<file path="config.mk">
export PLATFORM = ihp-sg13g2
export DESIGN_NAME = pc_fetch_unit
export DESIGN_NICKNAME = d
export VERILOG_FILES = /design/src/rtl/pc_fetch_unit.sv
export SDC_FILE = /design/constraint.sdc
export NUM_CORES = 1
export LEC_CHECK = 0
export BUFFER_PORTS_ARGS = -buffer_cell sg13g2_buf_2
export CAP_MARGIN = 20
export CORE_MARGIN = 18
export CORE_UTILIZATION = 47
export DETAILED_ROUTE_END_ITERATION = 6
export PLACE_DENSITY = 0.83
export REMOVE_ABC_BUFFERS = 1
export SLEW_MARGIN = 20
export SYNTH_ARGS = -nofsm -noshare
export SYNTH_HDL_FRONTEND = slang
export SYNTH_SLANG_ARGS = --single-unit
</file>
<file path="constraint.sdc">
create_clock -name clk_i -period 1.5 [get_ports clk_i]
set_clock_uncertainty 0.2 [all_clocks]
set_input_delay 0.3 -clock clk_i [delete_from_list [all_inputs] [get_ports clk_i]]
set_output_delay 0.3 -clock clk_i [all_outputs]
set_load 0.1 [all_outputs]
</file>
<file path="src/rtl/pc_fetch_unit.sv">
`default_nettype none
// ============================================================================
// pc_fetch_unit -- fetch-stage program counter: advance, redirect, trap,
//                  misalign detection, boot/halt states and fetch counter.
// Revision: 1.0
// ============================================================================
module pc_fetch_unit #(
  parameter int unsigned XLEN         = 32,
  parameter logic [63:0] RESET_VECTOR = 64'h0,
  parameter logic [63:0] TRAP_VECTOR  = 64'h0000_0100,
  parameter int unsigned INC          = 4,
  parameter int unsigned ALIGN_BITS   = 2,
  parameter int unsigned CNT_W        = 16
) (
  input  logic             clk_i,
  input  logic             rst_ni,
  input  logic             fetch_ready_i,
  input  logic             stall_i,
  input  logic             redirect_i,
  input  logic [XLEN-1:0]  redirect_target_i,
  input  logic             trap_i,
  input  logic             halt_i,
  input  logic             resume_i,
  output logic [XLEN-1:0]  pc_o,
  output logic [XLEN-1:0]  pcplus_o,
  output logic             pc_valid_o,
  output logic             misalign_o,
  output logic             halted_o,
  output logic [CNT_W-1:0] fetch_cnt_o
);

  localparam logic [XLEN-1:0] RESET_PC   = RESET_VECTOR[XLEN-1:0];
  localparam logic [XLEN-1:0] TRAP_PC    = TRAP_VECTOR[XLEN-1:0];
  localparam logic [XLEN-1:0] INC_V      = XLEN'(INC);
  localparam logic [XLEN-1:0] ALIGN_MASK = XLEN'((64'd1 << ALIGN_BITS) - 64'd1);
  localparam logic [CNT_W-1:0] CNT_ONE   = CNT_W'(1);

  typedef enum logic [1:0] {
    ST_BOOT = 2'd0,
    ST_RUN  = 2'd1,
    ST_HALT = 2'd2
  } state_e;

  state_e           state_q, state_d;
  logic [XLEN-1:0]  pc_q, pc_d;
  logic             misalign_q, misalign_d;
  logic [CNT_W-1:0] cnt_q, cnt_d;
  logic             boot_arm_q;

  logic             w_target_misaligned;
  logic             w_accept;
  logic             w_event;
  logic             w_event_misalign;
  logic [XLEN-1:0]  w_event_pc;

  assign w_target_misaligned = |(redirect_target_i & ALIGN_MASK);
  assign w_accept            = fetch_ready_i & ~stall_i;

  // Trap beats redirect; a misaligned redirect is converted into a trap.
  assign w_event          = trap_i | redirect_i;
  assign w_event_misalign = ~trap_i & redirect_i & w_target_misaligned;
  assign w_event_pc       = (trap_i | w_target_misaligned) ? TRAP_PC : redirect_target_i;

  always_comb begin
    state_d    = state_q;
    pc_d       = pc_q;
    misalign_d = 1'b0;
    cnt_d      = cnt_q;
    case (state_q)
      // The partial cycle in which reset releases does not count as BOOT.
      ST_BOOT: begin
        if (boot_arm_q) begin
          state_d = ST_RUN;
        end
      end
      ST_RUN: begin
        if (w_event) begin
          pc_d       = w_event_pc;
          misalign_d = w_event_misalign;
        end else begin
          if (w_accept) begin
            cnt_d = cnt_q + CNT_ONE;
          end
          if (halt_i) begin
            state_d = ST_HALT;
          end else if (w_accept) begin
            pc_d = pc_q + INC_V;
          end
        end
      end
      ST_HALT: begin
        if (w_event) begin
          pc_d       = w_event_pc;
          misalign_d = w_event_misalign;
          state_d    = ST_RUN;
        end else if (resume_i) begin
          state_d = ST_RUN;
        end
      end
      default: begin
        state_d = ST_BOOT;
      end
    endcase
  end

  always_ff @(posedge clk_i or negedge rst_ni) begin
    if (!rst_ni) begin
      state_q    <= ST_BOOT;
      pc_q       <= RESET_PC;
      misalign_q <= 1'b0;
      cnt_q      <= '0;
      boot_arm_q <= 1'b0;
    end else begin
      state_q    <= state_d;
      pc_q       <= pc_d;
      misalign_q <= misalign_d;
      cnt_q      <= cnt_d;
      boot_arm_q <= 1'b1;
    end
  end

  assign pc_o        = pc_q;
  assign pcplus_o    = pc_q + INC_V;
  assign pc_valid_o  = (state_q == ST_RUN);
  assign halted_o    = (state_q == ST_HALT);
  assign misalign_o  = misalign_q;
  assign fetch_cnt_o = cnt_q;

endmodule
`default_nettype wire

</file>
==> impl_metrics.sql, run 1 <==
INSERT INTO impl_metrics (metric_group, metric, value, unit) VALUES
('outcome', 'failed_checks', 'setup timing', ''),
('sta', 'setup_viol_count_final', '41', ''),
('critical_path', 'critPathLaunchType', 'register', ''),
('cts', 'insertion_delay', '0.23', 'ns'),
('synth', 'yosys.area.top_type_share', '0.417', ''),
('synth', 'synthTopCellsByArea', 'sg13g2_dfrbpq_1 42%, sg13g2_xnor2_1 7.2%, sg13g2_o21ai_1 6.8%, sg13g2_nor2_1 4.8%, sg13g2_nand3_1 4.3%', ''),
('routing', 'route.metal4.wl', '1400', 'um'),
('pwr', 'power.ir.vdd_worst', '8430', 'uV'),
('routing', 'ant_nets', '0', ''),
('synth', 'synth-warning-count', '1', ''),
('synth', 'syn_area', '0.00588', 'mm^2'),
('synth', 'synth.yosys.seq_area_share', '0.417', ''),
('die', 'floorplan.die.height', '148', 'um'),
('worst_hold_path', 'hold_path_depth', '3', ''),
('sta', 'slew-limit-headroom', '0.905', ''),
('synth', 'ys_dominant_reg_cell', 'sg13g2_dfrbpq_1', ''),
('finish', 'antenna_cells_inserted', '0', ''),
('die', 'i_o_pin_total', '123', ''),
('critical_path', 'worst-setup-path-type', 'register to output port', ''),
('critical_path', 'r2r.worst_path.cells', '16', ''),
('cts', 'clk_pin_slew_worst_paths', '0.05', 'ns'),
('cts', 'number_of_buffers_added_to_fix_hold_violations_after_cts', '0', ''),
('sta', 'setup_tns', '-12.59', 'ns'),
('pwr', 'power_per_cell_area', '401', 'mW/mm^2'),
('routing', 'maxUsedRoutingLayer', 'Metal5', ''),
('finish', 'drive_above_1_share', '0.338', ''),
('run', 'max_cap_violations', '0', ''),
('synth', 'postSynthCellCount', '401', ''),
('routing', 'routed_via_density', '6.13', ''),
('worst_hold_path', 'worst_hold_path_type', 'input pin to register', ''),
('cts', 'number_of_buffers_created_by_cts', '9', ''),
('global_routing', 'grt_start_max_net_pins', '9', ''),
('global_routing', 'grt_antenna_before_repair', '0', ''),
('placement', 'gp_congestion', '0.564', ''),
('routing', 'routed_wire_length_per_instance', '26.9', 'um'),
('synth', 'most_repeated_cell_in_the_gate_level_netlist_after_synthesis', 'sg13g2_dfrbpq_1', ''),
('die', 'initial_utilization', '0.482', ''),
('critical_path', 'timing.critical_path.to_type', 'output port', ''),
('sta', 'maxClockFrequency', '491', 'MHz'),
('die', 'floorplan.rows', '29', ''),
('cts', 'cts_sinks', '50', ''),
('sta', 'rsz_0062_raised_after_global_routing', 'yes', ''),
('finish', 'num-nets-final', '726', ''),
('critical_path', 'critical_path_peak_fanout', '4', ''),
('synth', 'synthDominantAreaCellType', 'sg13g2_dfrbpq_1', ''),
('routing', 'detailroute.via_count', '4230', ''),
('global_routing', 'first_global_vias', '3828', ''),
('routing', 'detail_route.wirelength', '18600', 'um'),
('sta', 'drv_fanout', '0', ''),
('finish', 'syn2layout_area_growth', '67.1', '%'),
('sta', 'report.final.hold_viol_count', '0', ''),
('critical_path', 'timing.reg2reg.setup_slack', '-0.52', 'ns'),
('critical_path', 'r2r_end', 'pc_o[15]', ''),
('synth', 'synth_area_per_cell', '14.7', 'um^2'),
('global_routing', 'grtUsageTotal', '0.104', ''),
('critical_path', 'cp_data_arrival_time', '1.54', 'ns'),
('routing', 'dr_wl_metal3', '7880', 'um'),
('placement', 'postPlaceCellArea', '0.00886', 'mm^2'),
('placement', 'port-buffer-count', '118', ''),
('cts', 'cts-htree-levels', '3', ''),
('worst_hold_path', 'min_from', 'redirect_target_i[31]', ''),
('routing', 'dr.first_iter.drc_count', '335', ''),
('cts', 'tritoncts_clock_tree', 'done', ''),
('die', 'total_die_area', '0.0219', 'mm^2'),
('sta', 'minimum_setup_slack_in_the_final_design', '-0.538', 'ns'),
('critical_path', 'reg2reg_from', 'pc_o[9]', ''),
('cts', 'ctsLongestPathBuffers', '2', ''),
('worst_hold_path', 'holdPathEnd', 'pc_o[31]', ''),
('outcome', 'status', 'complete, but fails checks', ''),
('synth', 'yosys_register_bits', '50', ''),
('sta', 'timing_worst_slew_pin_value', '0.239', 'ns');
## cells by family (layout without fill, tap and decap cells)
family	after synthesis	in the layout	share of synthesized area
other	2	5	0.00247
flip-flops	50	50	0.417
AO/OA/AOI/OAI	87	87	0.146
buffers and inverters	44	330	0.0546
XOR/XNOR	45	45	0.111
AND/OR/NAND/NOR	173	173	0.269
## routing by layer
| metal | vias up | global-route usage |
|---|---|---|
| Metal5 | - | 0 |
| Metal1 | 2011 | - |
| Metal4 | 4 | 0.00383 |
| Metal2 | 1967 | 0.275 |
| Metal3 | 248 | 0.152 |
## where the power goes
part	total, mW	switching [mW]	internal [mW]
clock	0.541	0.308	0.234
sequential	1.99	0.0566	1.93
combinational	1.41	0.963	0.442
total	3.94	1.33	2.61
## stage by stage
step	setup WS, ns	util	std cells	total power [mW]	hold slack [ns]
after global placement	-0.223	0.726	633	3.31	0.0702
after CTS	-0.480	0.761	666	3.88	0.0598
after floorplan	-1.46	-	375	2.83	0.0866
after detailed placement	-0.274	0.726	633	3.34	0.0774
final	-0.538	0.805	690	3.94	0.0784
after global routing	-0.633	0.805	690	4.07	0.0550
## flip-flops by register name (all words and copies together) (netlist names)
| signal | flops |
|---|---|
| boot_arm_q | 1 |
| fetch_cnt_o | 16 |
| misalign_o | 1 |
| pc_o | 30 |
| state_q | 2 |
## worst max-delay path by stage
| stage | from | slack (ns) | depth (start not counted) | end |
|---|---|---|---|---|
| after global routing | pc_o[9] | -0.63 | 8 | pcplus_o[15] |
| after detailed placement | pc_o[14] | -0.27 | 7 | pcplus_o[16] |
| after CTS | pc_o[5] | -0.48 | 8 | pcplus_o[29] |
| final | pc_o[16] | -0.54 | 7 | pcplus_o[29] |
| after floorplan | pc_o[2] | -1.46 | 4 | pcplus_o[15] |
| after global placement | pc_o[14] | -0.22 | 7 | pcplus_o[16] |
## layout make-up
cell class / instances / area (um^2)
clock buffers: 9 / 131
tie cells: 5 / 36.3
multi-input cells: 305 / 3230
inverters: 15 / 87.1
clock inverters: 6 / 32.7
flip-flops and latches: 50 / 2460
fillers: 429 / 2380
repair buffers: 300 / 3850
## placed cells by master, fill, tap and decap left out, drive strengths merged
cell type  synthesis  final
buf               29    309
dfrbpq            50     50
o21ai             44     44
nor2              40     40
xnor2             29     29
nand3             28     28
nand2             28     28
nand4             22     22
inv               15     21
a21oi             17     17
and2              17     17
xor2              16     16
a22oi             16     16
nor3              12     12
a21o               8      8
nor4               7      7
nand2b             6      6
tielo              1      4
and3               4      4
or4                3      3
a221oi             2      2
nand3b             2      2
or3                1      1
or2                1      1
nor2b              1      1
and4               1      1
tiehi              1      1
## critical path, cell delays in order, from the launching register on
cell and delay, ns:
sg13g2_dfrbpq_2 0.20, sg13g2_nand3_1 0.16, sg13g2_nor4_2 0.22, sg13g2_nand4_1 0.15
sg13g2_buf_2 0.13, sg13g2_nor2_2 0.08, sg13g2_xor2_1 0.21, sg13g2_buf_16 0.14
## repair_timing
| action | CTS | global route |
|---|---|---|
| pin swaps | 17 | 41 |
| setup endpoints to repair | 35 | 62 |
| gates resized for setup | 25 | 56 |
| setup buffers | 18 | 26 |
No activity file was read; power rests on OpenSTA's default activity.
==> inputs of run 2 (changes only) <==
--- a/config.mk
+++ b/config.mk
@@ -10,7 +10,7 @@
 export CORE_MARGIN = 18
 export CORE_UTILIZATION = 47
 export DETAILED_ROUTE_END_ITERATION = 6
-export PLACE_DENSITY = 0.83
+export PLACE_DENSITY = 0.78
 export REMOVE_ABC_BUFFERS = 1
 export SLEW_MARGIN = 20
 export SYNTH_ARGS = -nofsm -noshare
==> impl_metrics.sql, run 2 (same netlist as run 1, synthesis figures left out) <==
INSERT INTO impl_metrics (metric_group, metric, value, unit) VALUES
('finish', 'layout.cell_area.non_filler', '0.0101', 'mm^2'),
('critical_path', 'family_with_the_most_delay_on_the_worst_path', 'simple AND/OR/NAND/NOR gates', ''),
('global_routing', 'grt_start_max_net_pins', '9', ''),
('sta', 'minimum_setup_slack_in_the_final_design', '-0.571', 'ns'),
('finish', 'drive_above_1_share', '0.365', ''),
('die', 'floorplan.die.height', '148', 'um'),
('critical_path', 'critPathLaunchType', 'register', ''),
('critical_path', 'worst-setup-path-type', 'register to output port', ''),
('critical_path', 'crit_start', 'pc_o[13]', ''),
('cts', 'tritoncts_clock_tree', 'done', ''),
('sta', 'setup_viol_count_final', '40', ''),
('finish', 'final_common_cell', 'sg13g2_buf_2', ''),
('run', 'max_cap_violations', '0', ''),
('global_routing', 'first_global_vias', '4005', ''),
('routing', 'dr.pass1.iters', '4', ''),
('critical_path', 'worst-path-buf-inv', '3', ''),
('pwr', 'power_per_cell_area', '393', 'mW/mm^2'),
('cts', 'insertion_delay', '0.24', 'ns'),
('critical_path', 'timing.reg2reg.setup_slack', '-0.37', 'ns'),
('critical_path', 'r2r.worst_path.cells', '14', ''),
('critical_path', 'slowest_stage', 'sg13g2_xnor2_1', ''),
('cts', 'cts_sinks', '50', ''),
('sta', 'drv_fanout', '0', ''),
('finish', 'largest_reg_flops', '30', ''),
('worst_hold_path', 'worst_hold_path_type', 'input pin to register', ''),
('global_routing', 'grt_pass1_wl', '27400', 'um'),
('critical_path', 'timing.critical_path.to_type', 'output port', ''),
('placement', 'port-buffer-count', '118', ''),
('critical_path', 'critical_path_peak_fanout', '4', ''),
('critical_path', 'slowest_delay', '0.23', 'ns'),
('critical_path', 'r2r_end', 'pc_o[7]', ''),
('placement', 'hpwlAfterDp', '13200', 'um'),
('outcome', 'status', 'complete, but fails checks', ''),
('finish', 'seq_area', '0.00246', 'mm^2'),
('routing', 'remaining_drc_errors', '0', ''),
('sta', 'finalCritPeriodShare', '1.38', ''),
('finish', 'syn2layout_area_growth', '71.0', '%'),
('critical_path', 'critPathMostFrequentCell', 'sg13g2_nand3_1', ''),
('critical_path', 'worst_ep_required_time', '1.00', 'ns'),
('global_routing', 'grt_antenna_before_repair', '0', ''),
('routing', 'dr.first_iter.drc_count', '363', ''),
('die', 'i_o_pin_total', '123', ''),
('sta', 'timing_worst_slew_pin_value', '0.232', 'ns'),
('die', 'initial_utilization', '0.482', ''),
('die', 'placeableCoreArea', '0.0122', 'mm^2'),
('sta', 'maxClockFrequency', '483', 'MHz'),
('cts', 'ctsLongestPathBuffers', '2', ''),
('sta', 'min_period', '2.07', 'ns'),
('finish', 'top_library_cells_by_usage_in_the_layout_fill_and_taps_aside', '125 x sg13g2_buf_2, 110 x sg13g2_buf_1, 44 x sg13g2_o21ai_1, 42 x sg13g2_dfrbpq_1, 29 x sg13g2_xnor2_1', ''),
('die', 'floorplan.rows', '29', ''),
('pwr', 'leakage', '258', 'nW'),
('finish', 'antenna_cells_inserted', '0', ''),
('cts', 'number_of_buffers_added_to_fix_hold_violations_after_cts', '0', ''),
('pwr', 'design_power_total', '3.96', 'mW'),
('finish', 'num-nets-final', '732', ''),
('routing', 'detailroute.via_count', '4405', ''),
('placement', 'postPlaceCellArea', '0.00880', 'mm^2'),
('routing', 'routed_via_density', '6.33', ''),
('worst_hold_path', 'holdPathEnd', 'pc_o[29]', ''),
('placement', 'gp_congestion', '0.555', ''),
('die', 'tapcell.inserted', '0', ''),
('critical_path', 'crit_path_cell_trace', 'nand3_1 > nor4_2 > buf_2 > buf_8 > nand3_1 > xnor2_1 > buf_16', ''),
('critical_path', 'reg2reg_from', 'pc_o[4]', ''),
('die', 'total_die_area', '0.0219', 'mm^2'),
('global_routing', 'grtUsageTotal', '0.110', ''),
('sta', 'timing.final.max_slew_violations', '0', ''),
('cts', 'cts-htree-levels', '3', ''),
('cts', 'number_of_buffers_created_by_cts', '9', ''),
('placement', 'pre_cts_ws', '-0.366', 'ns'),
('finish', 'num-fill-cells', '415', ''),
('sta', 'slew-limit-headroom', '0.907', ''),
('worst_hold_path', 'min_from', 'redirect_target_i[29]', ''),
('outcome', 'failed_checks', 'setup timing', ''),
('routing', 'detail_route.wirelength', '20300', 'um'),
('finish', 'combined_area_of_the_multi_input_logic_cells', '0.00326', 'mm^2'),
('routing', 'ant_nets', '0', ''),
('cts', 'clk_root_buffer_cell', 'sg13g2_buf_4', ''),
('cts', 'clk_pin_slew_worst_paths', '0.05', 'ns'),
('sta', 'hold-worst-slack', '0.0560', 'ns'),
('sta', 'report.final.hold_viol_count', '0', ''),
('sta', 'rsz_0062_raised_after_global_routing', 'yes', ''),
('critical_path', 'cp_data_arrival_time', '1.57', 'ns'),
('die', 'die_w', '148', 'um'),
('pwr', 'power.ir.vdd_worst', '11300', 'uV'),
('worst_hold_path', 'hold_path_depth', '3', ''),
('global_routing', 'gr_ovfl_total', '0', ''),
('routing', 'routed_wire_length_per_instance', '29.2', 'um');
[run 2: changes by cell type in the layout (fill, tap and decap cells not counted), sizes merged]
cell | previous run | this run
buf | 309 | 315
[run 2: worst reg2reg max path: cells and delay by family (launching register included)]
kind	cells	stage delay, ns
buf+inv	9	0.77
simple gates	3	0.39
flops	1	0.20
compound gates	2	0.19
[run 2: how the worst max path moves through the flow]
stage	depth (start not counted)	end	slack, ns
floorplan	4	pcplus_o[15]	-1.46
global placement	7	pcplus_o[30]	-0.29
finish	7	pcplus_o[22]	-0.57
detailed placement	7	pcplus_o[30]	-0.37
CTS	8	pcplus_o[30]	-0.46
global route	7	pcplus_o[22]	-0.68
[run 2: cell type report]
type / count / area share
tie cells: 5 / 0.00361
repair buffers: 306 / 0.402
inverters: 15 / 0.00884
flip-flops and latches: 50 / 0.245
clock buffers: 9 / 0.0130
clock inverters: 6 / 0.00325
multi-input cells: 305 / 0.324
[run 2: what timing repair did]
item                       CTS  global route
setup endpoints to repair   43            61
pin swaps                   30            59
setup buffers               44            71
cloned                       0             0
resized for setup           58            72
[run 2: power breakdown]
group / internal [mW] / switching, mW
logic: 0.438 / 0.975
registers: 1.93 / 0.0567
clock network: 0.234 / 0.320
[run 2: per-stage QoR]
step | util | setup TNS (ns) | std cells
global route | 0.824 | -17.89 | 696
detailed placement | 0.721 | -8.35 | 625
finish | 0.824 | -13.63 | 696
CTS | 0.784 | -10.03 | 679
global placement | 0.720 | -5.41 | 624
floorplan | - | -50.19 | 375
[run 2: layer usage]
metal / vias to the layer above / share of wire / GRT usage / wire (um)
Metal5: - / 0 / 0 / 0
Metal4: 0 / 0.10 / 0.0106 / 2100
Metal3: 319 / 0.40 / 0.153 / 8020
Metal2: 2061 / 0.50 / 0.297 / 10200
Metal1: 2025 / - / - / -
==> inputs of run 3 (changes only) <==
--- a/config.mk
+++ b/config.mk
@@ -9,6 +9,7 @@
 export CAP_MARGIN = 20
 export CORE_MARGIN = 18
 export CORE_UTILIZATION = 47
+export CTS_BUF_LIST = sg13g2_buf_16
 export DETAILED_ROUTE_END_ITERATION = 6
 export PLACE_DENSITY = 0.78
 export REMOVE_ABC_BUFFERS = 1
==> impl_metrics.sql, run 3 (same netlist as run 1, synthesis figures left out) <==
INSERT INTO impl_metrics (metric_group, metric, value, unit) VALUES
('finish', 'num-fill-cells', '389', ''),
('routing', 'routed_via_density', '6.26', ''),
('global_routing', 'grt_start_max_net_pins', '9', ''),
('placement', 'hpwlAfterDp', '13200', 'um'),
('placement', 'gp_congestion', '0.555', ''),
('critical_path', 'timing.critical_path.to_type', 'output port', ''),
('sta', 'setup_viol_count_final', '47', ''),
('die', 'tapcell.inserted', '0', ''),
('routing', 'route.metal4.wl', '1930', 'um'),
('finish', 'antenna_cells_inserted', '0', ''),
('sta', 'report.final.hold_viol_count', '0', ''),
('finish', 'largest_reg_flops', '30', ''),
('die', 'total_die_area', '0.0219', 'mm^2'),
('die', 'floorplan.rows', '29', ''),
('die', 'initial_utilization', '0.482', ''),
('routing', 'detailroute.via_count', '4340', ''),
('routing', 'maxUsedRoutingLayer', 'Metal5', ''),
('pwr', 'leakage', '258', 'nW'),
('finish', 'seq_area', '0.00246', 'mm^2'),
('cts', 'insertion_delay', '0.16', 'ns'),
('routing', 'dr.pass1.iters', '4', ''),
('sta', 'maxClockFrequency', '492', 'MHz'),
('critical_path', 'critical_path_peak_fanout', '4', ''),
('pwr', 'power.ir.vdd_worst', '12400', 'uV'),
('routing', 'dr.first_iter.drc_count', '387', ''),
('sta', 'min_period', '2.03', 'ns'),
('finish', 'combined_area_of_the_multi_input_logic_cells', '0.00323', 'mm^2'),
('cts', 'cts_sinks', '50', ''),
('cts', 'cts-htree-levels', '3', ''),
('critical_path', 'critPathLaunchType', 'register', ''),
('sta', 'rsz_0062_raised_after_global_routing', 'yes', ''),
('cts', 'clk_root_buffer_cell', 'sg13g2_buf_16', ''),
('routing', 'detail_route.wirelength', '20100', 'um'),
('global_routing', 'first_global_vias', '4057', ''),
('cts', 'tritoncts_clock_tree', 'done', ''),
('finish', 'layout.cell_area.non_filler', '0.0102', 'mm^2'),
('routing', 'remaining_drc_errors', '0', ''),
('finish', 'top_library_cells_by_usage_in_the_layout_fill_and_taps_aside', '131 x sg13g2_buf_2, 110 x sg13g2_buf_1, 44 x sg13g2_o21ai_1, 42 x sg13g2_dfrbpq_1, 37 x sg13g2_buf_16', ''),
('die', 'floorplan.die.height', '148', 'um'),
('cts', 'clk_pin_slew_worst_paths', '0.02', 'ns'),
('global_routing', 'grtUsageTotal', '0.114', ''),
('sta', 'minimum_setup_slack_in_the_final_design', '-0.533', 'ns'),
('die', 'placeableCoreArea', '0.0122', 'mm^2'),
('pwr', 'power_per_cell_area', '469', 'mW/mm^2'),
('die', 'die_w', '148', 'um'),
('cts', 'number_of_buffers_created_by_cts', '9', ''),
('routing', 'metal2Wirelength', '10400', 'um'),
('sta', 'drv_fanout', '0', ''),
('placement', 'port-buffer-count', '118', ''),
('sta', 'slew-limit-headroom', '0.909', ''),
('critical_path', 'cp_data_arrival_time', '1.53', 'ns'),
('critical_path', 'worst_ep_required_time', '1.00', 'ns'),
('sta', 'timing.final.max_slew_violations', '0', ''),
('finish', 'final_common_cell', 'sg13g2_buf_2', ''),
('sta', 'hold-worst-slack', '0.0841', 'ns'),
('cts', 'ctsLongestPathBuffers', '2', ''),
('die', 'i_o_pin_total', '123', ''),
('global_routing', 'grt_antenna_before_repair', '0', ''),
('run', 'max_cap_violations', '0', ''),
('finish', 'num-nets-final', '729', ''),
('finish', 'syn2layout_area_growth', '73.0', '%'),
('worst_hold_path', 'worst_hold_path_type', 'register to register', ''),
('sta', 'finalCritPeriodShare', '1.36', ''),
('outcome', 'status', 'complete, but fails checks', ''),
('routing', 'dr_wl_metal3', '7810', 'um'),
('global_routing', 'gr_ovfl_total', '0', ''),
('finish', 'drive_above_1_share', '0.351', ''),
('placement', 'postPlaceCellArea', '0.00880', 'mm^2'),
('critical_path', 'worst-setup-path-type', 'register to output port', ''),
('routing', 'ant_nets', '0', ''),
('routing', 'routed_wire_length_per_instance', '29.1', 'um'),
('global_routing', 'grt_pass1_wl', '28300', 'um'),
('cts', 'number_of_buffers_added_to_fix_hold_violations_after_cts', '0', ''),
('outcome', 'failed_checks', 'setup timing', ''),
('sta', 'timing_worst_slew_pin_value', '0.229', 'ns');
## run 3: cell count changes in the layout (fill, tap and decap cells not counted), moves of 3 or more
| cell | change |
|---|---|
| sg13g2_buf_8 | -9 |
| sg13g2_nor2_1 | +4 |
| sg13g2_nor2_2 | -4 |
| sg13g2_nand2_2 | -3 |
| sg13g2_buf_2 | +6 |
| sg13g2_buf_4 | -10 |
| sg13g2_buf_16 | +10 |
| sg13g2_nand2_1 | +3 |
## run 3: where the power goes
part / internal, mW / switching, mW / total, mW
Clock: 0.884 / 0.419 / 1.30
Combinational: 0.482 / 0.983 / 1.47
Sequential: 1.95 / 0.0574 / 2.00
## run 3: per-layer routing
layer / vias up / GRT usage
Metal2: 2034 / 0.313
Metal3: 276 / 0.156
Metal4: 2 / 0.00851
Metal1: 2028 / -
Metal5: - / 0
## run 3: what timing repair did
action / 4_1_cts / 5_1_grt
setup endpoints to repair: 43 / 60
setup buffers: 40 / 56
gates resized for setup: 65 / 36
pin swaps: 33 / 47
## run 3: worst max-delay path: stages (launching register included)
cell	delay [ns]
sg13g2_dfrbpq_1	0.19
sg13g2_nand3_1	0.17
sg13g2_nor4_2	0.20
sg13g2_buf_2	0.14
sg13g2_nand4_1	0.15
sg13g2_buf_4	0.13
sg13g2_nor2_2	0.06
sg13g2_xor2_1	0.20
sg13g2_buf_16	0.14
## run 3: per-stage QoR
stage               setup slack [ns]  std cells  TNS (ns)   util  total power [mW]
floorplan                      -1.46        375    -50.19      -              2.83
global placement              -0.291        624     -5.41  0.720              3.30
detailed placement            -0.366        625     -8.35  0.721              3.33
CTS                           -0.390        677     -7.77  0.809              4.67
global route                  -0.644        693    -16.19  0.834              4.90
finish                        -0.533        693    -12.10  0.834              4.77
## run 3: cell type report
type | count | share of cell area
clock buffers | 9 | 0.0401
clock inverters | 6 | 0.00321
inverters | 15 | 0.00874
multi-input cells | 305 | 0.318
flip-flops and latches | 50 | 0.242
tie cells | 5 | 0.00357
repair buffers | 303 | 0.385
## run 3: final timing paths
path                                       from               to  slack, ns  cells after the start
worst max-delay path                   pc_o[14]     pcplus_o[31]      -0.53                      8
worst min-delay path            fetch_cnt_o[15]  fetch_cnt_o[15]       0.08                      1
worst max register to register         pc_o[14]         pc_o[28]      -0.15                      8
worst min register to register  fetch_cnt_o[15]  fetch_cnt_o[15]       0.08                      1
max in group asynchronous                rst_ni         pc_o[22]       0.57                      3
min in group asynchronous                rst_ni         pc_o[17]       0.16                      1
